==> config.mk <==
export PLATFORM = asap7
export DESIGN_NAME = adder_share_arb
export DESIGN_NICKNAME = d
export VERILOG_FILES = /design/src/rtl/adder_share_arb_pkg.sv /design/src/rtl/adder_32bit.sv /design/src/rtl/adder_share_arb_rr_pick.sv /design/src/rtl/adder_share_arb.sv
export SDC_FILE = /design/constraint.sdc
export NUM_CORES = 1
export LEC_CHECK = 0
export BUFFER_PORTS_ARGS = -buffer_cell BUFx4_ASAP7_75t_R
export CAP_MARGIN = 40
export CORE_UTILIZATION = 35
export CORNER = BC
export CTS_CLUSTER_SIZE = 28
export DETAILED_ROUTE_END_ITERATION = 6
export PLACE_DENSITY = 0.65
export SYNTH_ARGS = -nofsm -noshare
export SYNTH_HDL_FRONTEND = slang
export SYNTH_HIERARCHICAL = 1
export SYNTH_MINIMUM_KEEP_SIZE = 0
export SYNTH_SLANG_ARGS = --single-unit
==> constraint.sdc <==
# times in ps, capacitances in fF
create_clock -name clk -period 2080 [get_ports clk]
set_clock_uncertainty 10 [all_clocks]
set_input_delay 416 -clock clk [delete_from_list [all_inputs] [get_ports clk]]
set_output_delay 416 -clock clk [all_outputs]
set_load 2 [all_outputs]
==> src/rtl/adder_share_arb_pkg.sv <==
// -----------------------------------------------------------------------------
// adder_share_arb_pkg
// Shared constants and helpers for the shared-adder arbiter.
//   ADD_W    : datapath width of the shared adder (32)
//   MAX_REQ  : largest supported requester count (16)
//   BUS_W    : width of a zero-extended packed operand bus (MAX_REQ*ADD_W)
//   op_slice : extracts requester idx's operand from a packed operand bus
// -----------------------------------------------------------------------------
package adder_share_arb_pkg;

    localparam int ADD_W   = 32;
    localparam int MAX_REQ = 16;
    localparam int BUS_W   = MAX_REQ * ADD_W;

    // Operand i sits at bits [ADD_W*i +: ADD_W] of the packed bus.
    function automatic logic [ADD_W-1:0] op_slice(
        input logic [BUS_W-1:0] bus,
        input int               idx
    );
        return bus[idx*ADD_W +: ADD_W];
    endfunction

endpackage

==> src/rtl/adder_32bit.sv <==
// -----------------------------------------------------------------------------
// adder_32bit
// Purely combinational 32-bit ripple-carry adder built from full-adder cells.
// The carry out of the top bit is not produced: the result wraps mod 2^32.
// Ports:
//   a, b : input operands (32 bits)
//   sum  : a + b mod 2^32
// -----------------------------------------------------------------------------
module adder_32bit (
    input  logic [31:0] a,
    input  logic [31:0] b,
    output logic [31:0] sum
);

    // carry[i] is the carry into bit i; there is no carry into bit 0.
    logic [31:0] carry;

    assign carry[0] = 1'b0;

    for (genvar gi = 0; gi < 32; gi++) begin : g_sum
        assign sum[gi] = a[gi] ^ b[gi] ^ carry[gi];
    end

    for (genvar gi = 0; gi < 31; gi++) begin : g_carry
        assign carry[gi+1] = (a[gi] & b[gi]) | (carry[gi] & (a[gi] ^ b[gi]));
    end

endmodule

==> src/rtl/adder_share_arb_rr_pick.sv <==
// -----------------------------------------------------------------------------
// adder_share_arb_rr_pick
// Combinational round-robin picker. Searches ptr, ptr+1, ... with wrap-around
// and returns the first index whose request is valid.
// Ports:
//   req_valid : per-requester valid bits (N_REQ)
//   ptr       : index with highest priority this cycle (ID_W)
//   grant     : chosen requester index, 0 when nothing is valid (ID_W)
//   any_valid : at least one request is valid
// -----------------------------------------------------------------------------
module adder_share_arb_rr_pick #(
    parameter int N_REQ = 4,
    parameter int ID_W  = 2
) (
    input  logic [N_REQ-1:0] req_valid,
    input  logic [ID_W-1:0]  ptr,
    output logic [ID_W-1:0]  grant,
    output logic             any_valid
);

    always_comb begin
        int idx;
        grant     = '0;
        any_valid = 1'b0;
        idx       = 0;
        // Walk from the farthest offset back to ptr so the closest valid
        // requester is the last one written and therefore wins.
        for (int k = N_REQ - 1; k >= 0; k--) begin
            idx = int'(ptr) + k;
            if (idx >= N_REQ) begin
                idx = idx - N_REQ;
            end
            if (req_valid[idx]) begin
                grant     = ID_W'(idx);
                any_valid = 1'b1;
            end
        end
    end

endmodule

==> src/rtl/adder_share_arb.sv <==
// -----------------------------------------------------------------------------
// adder_share_arb
// Shares one combinational 32-bit adder among N_REQ requesters using
// round-robin arbitration and valid/ready handshakes. The sum is registered
// once at the output and tagged with the producing requester's index.
// Ports:
//   clk       : rising-edge clock
//   rst_n     : synchronous active-low reset
//   req_valid : per-requester operand valid (N_REQ)
//   req_ready : per-requester accept, at most one bit set (N_REQ)
//   req_a     : packed operand A, requester i at [32*i+31:32*i]
//   req_b     : packed operand B, same packing
//   rsp_valid : result register holds a valid sum
//   rsp_ready : consumer accepts the result
//   rsp_sum   : a + b mod 2^32
//   rsp_id    : index of the requester that produced rsp_sum (ID_W)
// -----------------------------------------------------------------------------
module adder_share_arb
    import adder_share_arb_pkg::*;
#(
    parameter int N_REQ = 4,
    parameter int ID_W  = 2
) (
    input  logic                   clk,
    input  logic                   rst_n,
    input  logic [N_REQ-1:0]       req_valid,
    output logic [N_REQ-1:0]       req_ready,
    input  logic [N_REQ*ADD_W-1:0] req_a,
    input  logic [N_REQ*ADD_W-1:0] req_b,
    output logic                   rsp_valid,
    input  logic                   rsp_ready,
    output logic [ADD_W-1:0]       rsp_sum,
    output logic [ID_W-1:0]        rsp_id
);

    logic [ID_W-1:0]  ptr_reg;
    logic [ID_W-1:0]  ptr_next;
    logic [ID_W-1:0]  grant;
    logic             any_valid;
    logic             can_accept;
    logic             fire;

    logic [BUS_W-1:0] a_bus;
    logic [BUS_W-1:0] b_bus;
    logic [ADD_W-1:0] op_a;
    logic [ADD_W-1:0] op_b;
    logic [ADD_W-1:0] sum;

    logic             rsp_valid_reg;
    logic [ADD_W-1:0] rsp_sum_reg;
    logic [ID_W-1:0]  rsp_id_reg;

    adder_share_arb_rr_pick #(
        .N_REQ (N_REQ),
        .ID_W  (ID_W)
    ) u_rr_pick (
        .req_valid (req_valid),
        .ptr       (ptr_reg),
        .grant     (grant),
        .any_valid (any_valid)
    );

    // A slot opens when the output register is empty or being drained this
    // cycle; this makes rsp_ready -> req_ready a deliberate combinational path.
    assign can_accept = !rsp_valid_reg || rsp_ready;

    // The granted requester is valid by construction, so fire is exactly the
    // handshake req_valid[g] && req_ready[g]. Nothing is accepted in reset.
    assign fire = rst_n && any_valid && can_accept;

    for (genvar gi = 0; gi < N_REQ; gi++) begin : g_ready
        assign req_ready[gi] = fire && (grant == ID_W'(gi));
    end

    // Operand mux ahead of the single shared adder.
    assign a_bus = BUS_W'(req_a);
    assign b_bus = BUS_W'(req_b);
    assign op_a  = op_slice(a_bus, int'(grant));
    assign op_b  = op_slice(b_bus, int'(grant));

    adder_32bit u_adder (
        .a   (op_a),
        .b   (op_b),
        .sum (sum)
    );

    // Pointer moves past the winner only on a completed transfer.
    always_comb begin
        ptr_next = ptr_reg;
        if (fire) begin
            if (grant == ID_W'(N_REQ - 1)) begin
                ptr_next = '0;
            end else begin
                ptr_next = grant + 1'b1;
            end
        end
    end

    always_ff @(posedge clk) begin
        if (!rst_n) begin
            ptr_reg       <= '0;
            rsp_valid_reg <= 1'b0;
            rsp_sum_reg   <= '0;
            rsp_id_reg    <= '0;
        end else begin
            ptr_reg <= ptr_next;
            if (fire) begin
                rsp_valid_reg <= 1'b1;
                rsp_sum_reg   <= sum;
                rsp_id_reg    <= grant;
            end else if (rsp_ready) begin
                // Drain without refill: sum and id keep their old values.
                rsp_valid_reg <= 1'b0;
            end
        end
    end

    assign rsp_valid = rsp_valid_reg;
    assign rsp_sum   = rsp_sum_reg;
    assign rsp_id    = rsp_id_reg;

endmodule

==> metrics.yaml, run 1 <==
timing:
  fin_crit_sh: 0.7399
  maxSlewHeadroom: 0.3134
  rsz0062_at_grt: "false"
  max_freq_ghz: 0.6498
  hold_viol_final: 0
  worst_pin_slew_ps: 219.7
  setup_viol: 0
  hold_slack_ps: 38.47
  maxSlewViolCount: 0
  fin_tns_setup_ps: 0
  fin_crit_ps: 1539
finish:
  largest_reg_flops: 32
  layout.nets: 1322
  regArea_um2: 10.79
  drive_above_1_share: 0.4655
  stdcell_area_um2: 106.3
  area_growth_syn_to_layout_pct: 41.49
  fillers: 1197
  multi_input_area_um2: 49.43
  diodes: 0
global_route:
  grt_pass1_vias: 6579
  grt-ovfl-total: 0
  grt_pass1_wl_um: 3214
  grt.total_usage: 0.08994
  grt_max_degree: 121
power:
  p_per_area_nw_per_um2: 2169
  ir_drop_mv: 0.5866
  leakage_nw: 67.47
  p_total_mw: 0.2307
logic_synthesis:
  ys_seq_area_frac: 0.1435
  synth_nets: 1060
  avgSynthCellArea_um2: 0.09799
  synth_comb_area_leader: "simple AND/OR/NAND/NOR gates"
  yosys.area_share.xor_xnor: 0.008923
  synth_fa_ha_area_frac: 0.08147
  yosys.area_share.simple: 0.3082
  yosysTopAreaCell: "OA211x2"
  synth_cell_types: 25
  synth_top_area_share: 0.2064
  synth_compound_area_frac: 0.2590
  syn-cell-area_um2: 75.16
  synthTopCellsByArea: "OA211x2, NAND2x1, DFFHQNx1"
  netlist_instances: 767
  ys_ff_latch: 37
  synth_warnings: 34
worst_setup_path:
  path_delay_family: "adder cells"
  cp_max_fo: 68
  path_class: "input port to flip-flop"
  cp.required_ps: 2105
  max_stage_delay_ps: 83
  path_buf_inv: 32
  arrival_ps: 1564
  slowest_stage: "INVx1"
  start_kind: "input port"
  end_kind: "flip-flop"
floorplan:
  die_area_um2: 277.4
  initial_core_util: 0.3602
  core_um2: 208.6
  ios: 302
  die_width_um: 16.65
  die-height_um: 16.65
  rows: 53
placement:
  dpl_cell_area_um2: 105.5
  dp_hpwl_um: 1737
  place.gp.congestion: 0.5651
  port_buffers: 301
clock_tree:
  cts_buffer_depth: 2
  cts_resized: 0
  htreeDepth: 2
  cts-root-buf: "BUFx4"
  hold_buffers: 0
  cts.sinks: 37
  cts_setup_buffers: 0
  cts.clk_slew.worst_paths_ps: 17
  cts_tree: "built"
  cts_buffers: 5
  clk_latency_ps: 43
routing:
  vias: 6837
  postRouteAntennaNets: 0
  wirelength_um: 2079
  viasPerCell: 6.024
  drc: 0
  avgRoutedWirePerCell_um: 1.832
  dr.pass1.iters: 4
  first_iter_violations: 157
job:
  cap_violations: 0
min_path:
  min_path_type: "flip-flop to flip-flop"
status:
  status: "finished, final reports clean"
[worst min-delay path, stage by stage (launching register included)]
cell	delay (ps)
DFFHQNx1	39
NOR3x1	9
AO21x1	13
[Yosys cell counts, drive strengths merged]
cell / instances
AND2: 1
AND3: 4
AO21: 34
AOI21: 2
BUF: 55
DFFHQN: 37
FA: 30
INV: 230
NAND2: 133
NOR2: 65
NOR3: 32
OA21: 3
OA211: 133
OA22: 1
OR2: 1
OR3: 1
OR4: 1
XNOR2: 3
XOR2: 1
[layout make-up]
cell class | count | area share
tap | 106 | 0.02906
clock inverter | 1 | 0.0006855
inverter | 230 | 0.09474
multi-input combinational | 445 | 0.4648
sequential | 37 | 0.1015
clock buffer | 6 | 0.006992
timing repair buffer | 310 | 0.3023
[logic make-up (layout without fill, tap and decap cells)]
family,Yosys count,after routing
adders and majority gates,30,30
and+or+nand+nor,238,238
DFF,37,37
buffers and inverters,285,547
xor gates and xnor gates,4,4
AOI/OAI and AO/OA,173,173
[path summary, 6_finish.rpt]
kind	cells past startpoint	slack [ps]	endpoint	startpoint
setup / recovery	68	541	rsp_sum[30]$_SDFFE_PN0P_	req_valid[0]
hold / removal	2	38	rsp_sum[24]$_SDFFE_PN0P_	rsp_sum[24]$_SDFFE_PN0P_
hold reg to reg	2	38	rsp_sum[24]$_SDFFE_PN0P_	rsp_sum[24]$_SDFFE_PN0P_
setup reg to reg	68	875	rsp_sum[30]$_SDFFE_PN0P_	ptr_reg[1]$_SDFFE_PN0P_
[placed cells by master (no fill, tap or decap)]
master	netlist	layout
BUFx4	0	306
INVx1	229	229
NAND2x1	133	133
OA211x2	133	133
NOR2x1	65	65
DFFHQNx1	37	37
NOR3x1	32	32
FAx1	30	30
AO21x2	20	20
AO21x1	14	14
BUFx3	14	6
AND3x1	4	4
OA21x2	3	3
AOI21x1	2	2
XNOR2x1	2	2
OR2x2	1	1
XNOR2x2	1	1
INVx3	0	1
BUFx12	0	1
BUFx16f	0	1
BUFx6f	0	1
AND2x2	1	1
XOR2x2	1	1
INVx2	1	1
OR3x1	1	1
OR4x1	1	1
OA22x2	1	1
BUFx24	0	1
[metal layers]
| layer | global-route usage | wire length, µm | vias to the layer above |
|---|---|---|---|
| M1 | - | - | 2824 |
| M2 | 0.1932 | 754 | 3336 |
| M3 | 0.1531 | 855 | 466 |
| M4 | 0.04358 | 248 | 211 |
| M5 | 0.05744 | 220 | 0 |
| M6 | 0 | 0 | 0 |
| M7 | 0 | 0 | - |
[where the power goes]
| group | leakage (nW) | switching [mW] | internal, mW | total, mW |
|---|---|---|---|---|
| clock | 0.658 | 0.00931 | 0.00925 | 0.0186 |
| sequential | 5.91 | 0.00867 | 0.0461 | 0.0548 |
| combinational | 60.9 | 0.0720 | 0.0854 | 0.157 |
| total | 67.5 | 0.0900 | 0.141 | 0.231 |
[stage by stage]
step	utilization	std cells	worst slack, ps
6_report	0.5097	1135	541.1
5_1_grt	0.5097	1135	475.6
4_1_cts	0.5097	1135	545.5
3_5_place_dp	0.5058	1128	496.9
3_3_place_gp	0.5022	1126	506.6
2_1_floorplan	-	767	627.9
(Power assumes the default switching activity.)
==> inputs of run 2 (changes only) <==
==> constraint.sdc (replaced) <==
# times in ps, capacitances in fF
create_clock -name clk -period 1440 [get_ports clk]
set_clock_uncertainty 10 [all_clocks]
set_input_delay 288 -clock clk [delete_from_list [all_inputs] [get_ports clk]]
set_output_delay 288 -clock clk [all_outputs]
set_load 2 [all_outputs]
==> run 2 against run 1 <==
Effect of this change:
- sequential share of layout area barely moved
- combinational power rose by 43%
- routed wire length rose by 0.43%
- critical path depth fell by 1
- critical endpoint unchanged
- largest power group unchanged
- register-to-register slack got worse by 550 ps
- largest cell class unchanged
- worst hold slack got worse by 0.28 ps
- core utilization fell by 0.098 points
==> metrics.yaml, run 2 (synthesized netlist as in run 1, its figures left out) <==
status:
  status: "finished, final reports clean"  # unchanged
clock_tree:
  cts_buffers: 5  # unchanged
  cts_tree: "built"  # unchanged
  cts_resized: 0  # unchanged
  hold_buffers: 0  # unchanged
  htreeDepth: 2  # unchanged
  cts.sinks: 37  # unchanged
  cts.clk_slew.worst_paths_ps: 18  # was 17 ps
  cts-root-buf: "BUFx4"  # unchanged
  cts_buffer_depth: 2  # unchanged
  clk_latency_ps: 42  # was 43 ps
  cts_setup_buffers: 0  # unchanged
timing:
  maxSlewHeadroom: 0.5864  # was 0.3134
  fin_crit_ps: 1319
  fin_crit_sh: 0.9161
  hold_viol_final: 0  # unchanged
  fin_tns_setup_ps: 0  # unchanged
  worst_pin_slew_ps: 132.4  # was 219.7 ps
  setup_viol: 0  # unchanged
  rsz0062_at_grt: "false"  # unchanged
  fin_ws_ps: 120.9  # was 541.1 ps
  maxSlewViolCount: 0  # unchanged
  max_freq_ghz: 0.7581
  hold_slack_ps: 38.19  # was 38.47 ps
worst_setup_path:
  path_delay_family: "adder cells"  # unchanged
  cp_max_fo: 23  # was 68
  path_class: "input port to flip-flop"  # unchanged
  max_stage_delay_ps: 46  # was 83 ps
  worstRegToRegCells: 67  # was 68
  path_buf_inv: 30  # was 32
  critical_path.endpoint: "rsp_sum[30]$_SDFFE_PN0P_"  # unchanged
  critPathLaunch: "req_valid[2]"  # was req_valid[0]
  cp.required_ps: 1466  # was 2105 ps
  crit_cells: 67  # was 68
  critical_path.most_common_cell: "FAx1"
  rrSetupSlack_ps: 328  # was 875 ps
  end_kind: "flip-flop"  # unchanged
  start_kind: "input port"  # unchanged
  timing.rr.start: "ptr_reg[1]$_SDFFE_PN0P_"  # unchanged
  reg2reg_to: "rsp_sum[30]$_SDFFE_PN0P_"  # unchanged
  arrival_ps: 1345  # was 1564 ps
  slowest_stage: "OA211x2"  # was INVx1
floorplan:
  initial_core_util: 0.3602  # unchanged
  rows: 53  # unchanged
  die_width_um: 16.65  # unchanged
  die-height_um: 16.65  # unchanged
  ios: 302  # unchanged
  die_area_um2: 277.4  # unchanged
  core_um2: 208.6  # unchanged
finish:
  final_common_cell: "BUFx4"  # unchanged
  fillers: 1214  # was 1197
  area_growth_syn_to_layout_pct: 41.22  # was 41.49%
  final_cell_mix: "BUFx4, INVx1, NAND2x1, OA211x2, NOR2x1"  # unchanged
  diodes: 0  # unchanged
  largest_reg_flops: 32  # unchanged
  drive_above_1_share: 0.4665  # was 0.4655
  layout.nets: 1323  # was 1322
  finalCoreUtilization: 0.5087  # was 0.5097
global_route:
  grt_pass1_wl_um: 3267  # was 3214 µm
  grt_pass1_vias: 6749  # was 6579
  grt.total_usage: 0.09143  # was 0.08994
  grt_max_degree: 74  # was 121
  grt-ovfl-total: 0  # unchanged
routing:
  first_iter_violations: 161  # was 157
  wirelength_um: 2088  # was 2079 µm
  viasPerCell: 5.993  # was 6.024
  avgRoutedWirePerCell_um: 1.836  # was 1.832 µm
  postRouteAntennaNets: 0  # unchanged
  drc: 0  # unchanged
  vias: 6814  # was 6837
  dr.pass1.iters: 4  # unchanged
power:
  ir_drop_mv: 0.9580  # was 0.5866 mV
  p_per_area_nw_per_um2: 3167  # was 2169 nW/µm²
  leakage_nw: 67.24  # was 67.47 nW
job:
  cap_violations: 0  # unchanged
placement:
  post-place-ws_ps: 63.99  # was 496.9 ps
  dp_hpwl_um: 1752  # was 1737 µm
  place.gp.congestion: 0.5687  # was 0.5651
  port_buffers: 301  # unchanged
min_path:
  min_path_cells: 2  # unchanged
  min_path_type: "flip-flop to flip-flop"  # unchanged
==> run 2: layer usage <==
metal | routed length, µm | vias up | global-route usage
M4 | 238 | 203 | 0.04498
M5 | 267 | 2 | 0.07050
M1 | - | 2824 | -
M7 | 0 | - | 0
M2 | 739 | 3347 | 0.1866
M6 | 0 | 0 | 0
M3 | 842 | 438 | 0.1544
==> run 2: final cells by class <==
type	count	area, µm²	area share
clock buffers	8	1.050	0.009890
inverters	230	10.07	0.09492
multi-input cells	445	49.43	0.4657
flip-flops and latches	37	10.79	0.1016
well taps	106	3.091	0.02912
repair buffers	311	31.71	0.2988
==> run 2: tightest hold or removal path, cell delays in order (launching register included) <==
cell and delay (ps):
DFFHQNx1 39, NOR3x1 9, AO21x1 13
==> run 2: worst min path at each step <==
stage / from / to / slack, ps
6_report: rsp_sum[26]$_SDFFE_PN0P_ / rsp_sum[26]$_SDFFE_PN0P_ / 38
5_1_grt: rsp_sum[24]$_SDFFE_PN0P_ / rsp_sum[24]$_SDFFE_PN0P_ / 40
4_1_cts: rsp_sum[26]$_SDFFE_PN0P_ / rsp_sum[26]$_SDFFE_PN0P_ / 39
3_5_place_dp: rsp_sum[26]$_SDFFE_PN0P_ / rsp_sum[26]$_SDFFE_PN0P_ / 39
3_3_place_gp: rsp_sum[23]$_SDFFE_PN0P_ / rsp_sum[23]$_SDFFE_PN0P_ / 38
2_1_floorplan: rsp_id[0]$_SDFFE_PN0P_ / rsp_id[0]$_SDFFE_PN0P_ / 37
==> run 2: metrics by stage <==
stage               cell area, µm²  instances  power, mW
global placement             105.1       1129     0.3068
detailed placement           105.1       1129     0.3075
finish                       106.1       1137     0.3361
CTS                          106.1       1137     0.3390
floorplan                    75.16        767     0.2449
global route                 106.1       1137     0.3511
==> run 2: where the power goes <==
group,switching [mW],leakage [nW],total (mW),internal [mW]
Sequential,0.0126,5.91,0.0791,0.0665
Clock,0.0136,0.881,0.0321,0.0185
Combinational,0.104,60.4,0.225,0.121
==> inputs of run 3 (changes only) <==
--- a/config.mk
+++ b/config.mk
@@ -7,11 +7,13 @@
 export LEC_CHECK = 0
 export BUFFER_PORTS_ARGS = -buffer_cell BUFx4_ASAP7_75t_R
 export CAP_MARGIN = 40
-export CORE_UTILIZATION = 35
+export CELL_PAD_IN_SITES_DETAIL_PLACEMENT = 1
+export CELL_PAD_IN_SITES_GLOBAL_PLACEMENT = 1
+export CORE_UTILIZATION = 34
 export CORNER = BC
 export CTS_CLUSTER_SIZE = 28
 export DETAILED_ROUTE_END_ITERATION = 6
-export PLACE_DENSITY = 0.65
+export PLACE_DENSITY = 0.85
 export SYNTH_ARGS = -nofsm -noshare
 export SYNTH_HDL_FRONTEND = slang
 export SYNTH_HIERARCHICAL = 1
==> run 3 against run 2 <==
Effect of this change:
- total power about the same
- clock power down 6%
- sequential power about the same
- global-route usage up 0.29 points
- final cell count up 0.26%
- fmax down 0.43%
- flip-flop and latch count unchanged
- critical path type unchanged
- via count up 2.7%
- combinational power about the same
- sequential share of layout area about the same
==> metrics.yaml, run 3 (synthesized netlist as in run 1, its figures left out) <==
timing:
  setup_viol: 0  # unchanged
  maxSlewViolCount: 0  # unchanged
  fin_crit_ps: 1325  # was 1319 ps
  hold_viol_final: 0  # unchanged
  fin_crit_sh: 0.9200  # was 0.9161
  maxSlewHeadroom: 0.5917  # was 0.5864
  max_freq_ghz: 0.7548  # was 0.7581 GHz
  worst_pin_slew_ps: 130.7  # was 132.4 ps
  fin_ws_ps: 115.2  # was 120.9 ps
  fin_tns_setup_ps: 0  # unchanged
  rsz0062_at_grt: "false"  # unchanged
clock_tree:
  cts_buffers: 5  # unchanged
  cts_buffer_depth: 2  # unchanged
  cts.clk_slew.worst_paths_ps: 17  # was 18 ps
  htreeDepth: 2  # unchanged
  cts-root-buf: "BUFx4"  # unchanged
  clk_latency_ps: 43  # was 42 ps
  cts_setup_buffers: 0  # unchanged
  hold_buffers: 0  # unchanged
  cts.sinks: 37  # unchanged
  cts_resized: 0  # unchanged
  cts_tree: "built"  # unchanged
finish:
  drive_above_1_share: 0.4671  # was 0.4665
  layout.nets: 1324  # was 1323
  final_common_cell: "BUFx4"  # unchanged
  area_growth_syn_to_layout_pct: 41.71  # was 41.22%
  diodes: 0  # unchanged
  final_cell_mix: "BUFx4, INVx1, NAND2x1, OA211x2, NOR2x1"  # unchanged
  largest_reg_flops: 32  # unchanged
routing:
  dr_wl_m4_um: 293  # was 238 µm
  avgRoutedWirePerCell_um: 1.928  # was 1.836 µm
  m2Wirelength_um: 766  # was 739 µm
  viasPerCell: 6.138  # was 5.993
  first_iter_violations: 112  # was 161
  drc: 0  # unchanged
  postRouteAntennaNets: 0  # unchanged
  m3_length_um: 950  # was 842 µm
  vias: 6997  # was 6814
  dr.pass1.iters: 4  # unchanged
  wirelength_um: 2198  # was 2088 µm
worst_setup_path:
  critical_path.most_common_cell: "FAx1"  # unchanged
  max_stage_delay_ps: 45  # was 46 ps
  end_kind: "flip-flop"  # unchanged
  cp.required_ps: 1465  # was 1466 ps
  crit_cells: 67  # unchanged
  worstRegToRegCells: 67  # unchanged
  cp_max_fo: 21  # was 23
  arrival_ps: 1350  # was 1345 ps
  start_kind: "input port"  # unchanged
  slowest_stage: "OA211x2"  # unchanged
  path_class: "input port to flip-flop"  # unchanged
  path_buf_inv: 30  # unchanged
  path_delay_family: "adder cells"  # unchanged
placement:
  post-place-ws_ps: 59.36  # was 63.99 ps
  dp_hpwl_um: 1892  # was 1752 µm
  port_buffers: 301  # unchanged
  place.gp.congestion: 0.5508  # was 0.5687
job:
  cap_violations: 0  # unchanged
global_route:
  grt_use_m4: 0.05499  # was 0.04498
  top_usage_layer: "M2"  # unchanged
  grt_use_m3: 0.1753  # was 0.1544
  grt.total_usage: 0.09437  # was 0.09143
  grt-ovfl-total: 0  # unchanged
  grt_pass1_vias: 7136  # was 6749
  grt_pass1_wl_um: 3443  # was 3267 µm
  grt_max_degree: 84  # was 74
  grt_use_m2: 0.1916  # was 0.1866
floorplan:
  die_area_um2: 284.5  # was 277.4 µm²
  die-height_um: 16.87  # was 16.65 µm
  initial_core_util: 0.3484  # was 0.3602
  die_width_um: 16.87  # was 16.65 µm
  rows: 54  # was 53
  ios: 302  # unchanged
  core_um2: 215.7  # was 208.6 µm²
status:
  status: "finished, final reports clean"  # unchanged
min_path:
  min_path_type: "flip-flop to flip-flop"  # unchanged
  min_path_cells: 2  # unchanged
power:
  leakage_nw: 67.49  # was 67.24 nW
  p_per_area_nw_per_um2: 3153  # was 3167 nW/µm²
  ir_drop_mv: 0.8318  # was 0.9580 mV
## run 3: changes by cell type in the layout (fill, tap and decap cells not counted), sizes merged
cell	before	now
BUF	319	320
## run 3: final cells by class
| class | instances | area, µm² |
|---|---|---|
| clock buffer | 8 | 0.9769 |
| fill | 1676 | 109.2 |
| inverter | 230 | 10.07 |
| multi-input combinational | 445 | 49.43 |
| sequential | 37 | 10.79 |
| tap | 108 | 3.149 |
| timing repair buffer | 312 | 32.09 |
## run 3: tightest hold or removal path, delay by kind of cell (launching register included)
family / cells / cell delay [ps]
AOI/OAI and AO/OA: 1 / 6
DFF: 1 / 38
and+or+nand+nor: 1 / 16
## run 3: path summary, 6_finish.rpt
check                     startpoint                        to  slack, ps
min           rsp_id[0]$_SDFFE_PN0P_    rsp_id[0]$_SDFFE_PN0P_         38
min reg2reg   rsp_id[0]$_SDFFE_PN0P_    rsp_id[0]$_SDFFE_PN0P_         38
max reg2reg  ptr_reg[1]$_SDFFE_PN0P_  rsp_sum[30]$_SDFFE_PN0P_        321
max                     req_valid[2]  rsp_sum[30]$_SDFFE_PN0P_        115
## run 3: report_power, final
part           switching, mW  internal, mW
Clock                 0.0139        0.0163
Sequential            0.0126        0.0665
Combinational          0.105         0.121
Total                  0.132         0.204
## run 3: per-stage QoR
| step | hold WS [ps] | utilization | power, mW | cells | area, µm² |
|---|---|---|---|---|---|
| 2_1_floorplan | 36.92 | - | 0.2449 | 767 | 75.16 |
| 3_3_place_gp | 37.63 | 0.4870 | 0.3064 | 1130 | 105.1 |
| 3_5_place_dp | 37.84 | 0.4892 | 0.3100 | 1132 | 105.5 |
| 4_1_cts | 38.22 | 0.4937 | 0.3395 | 1140 | 106.5 |
| 5_1_grt | 39.16 | 0.4937 | 0.3515 | 1140 | 106.5 |
| 6_report | 38.02 | 0.4937 | 0.3358 | 1140 | 106.5 |
## run 3: routing by layer
metal | share of wire | vias up
M1 | - | 2827
M2 | 0.35 | 3526
M3 | 0.43 | 460
M4 | 0.13 | 184
M5 | 0.085 | 0
M6 | 0 | 0
M7 | 0 | -
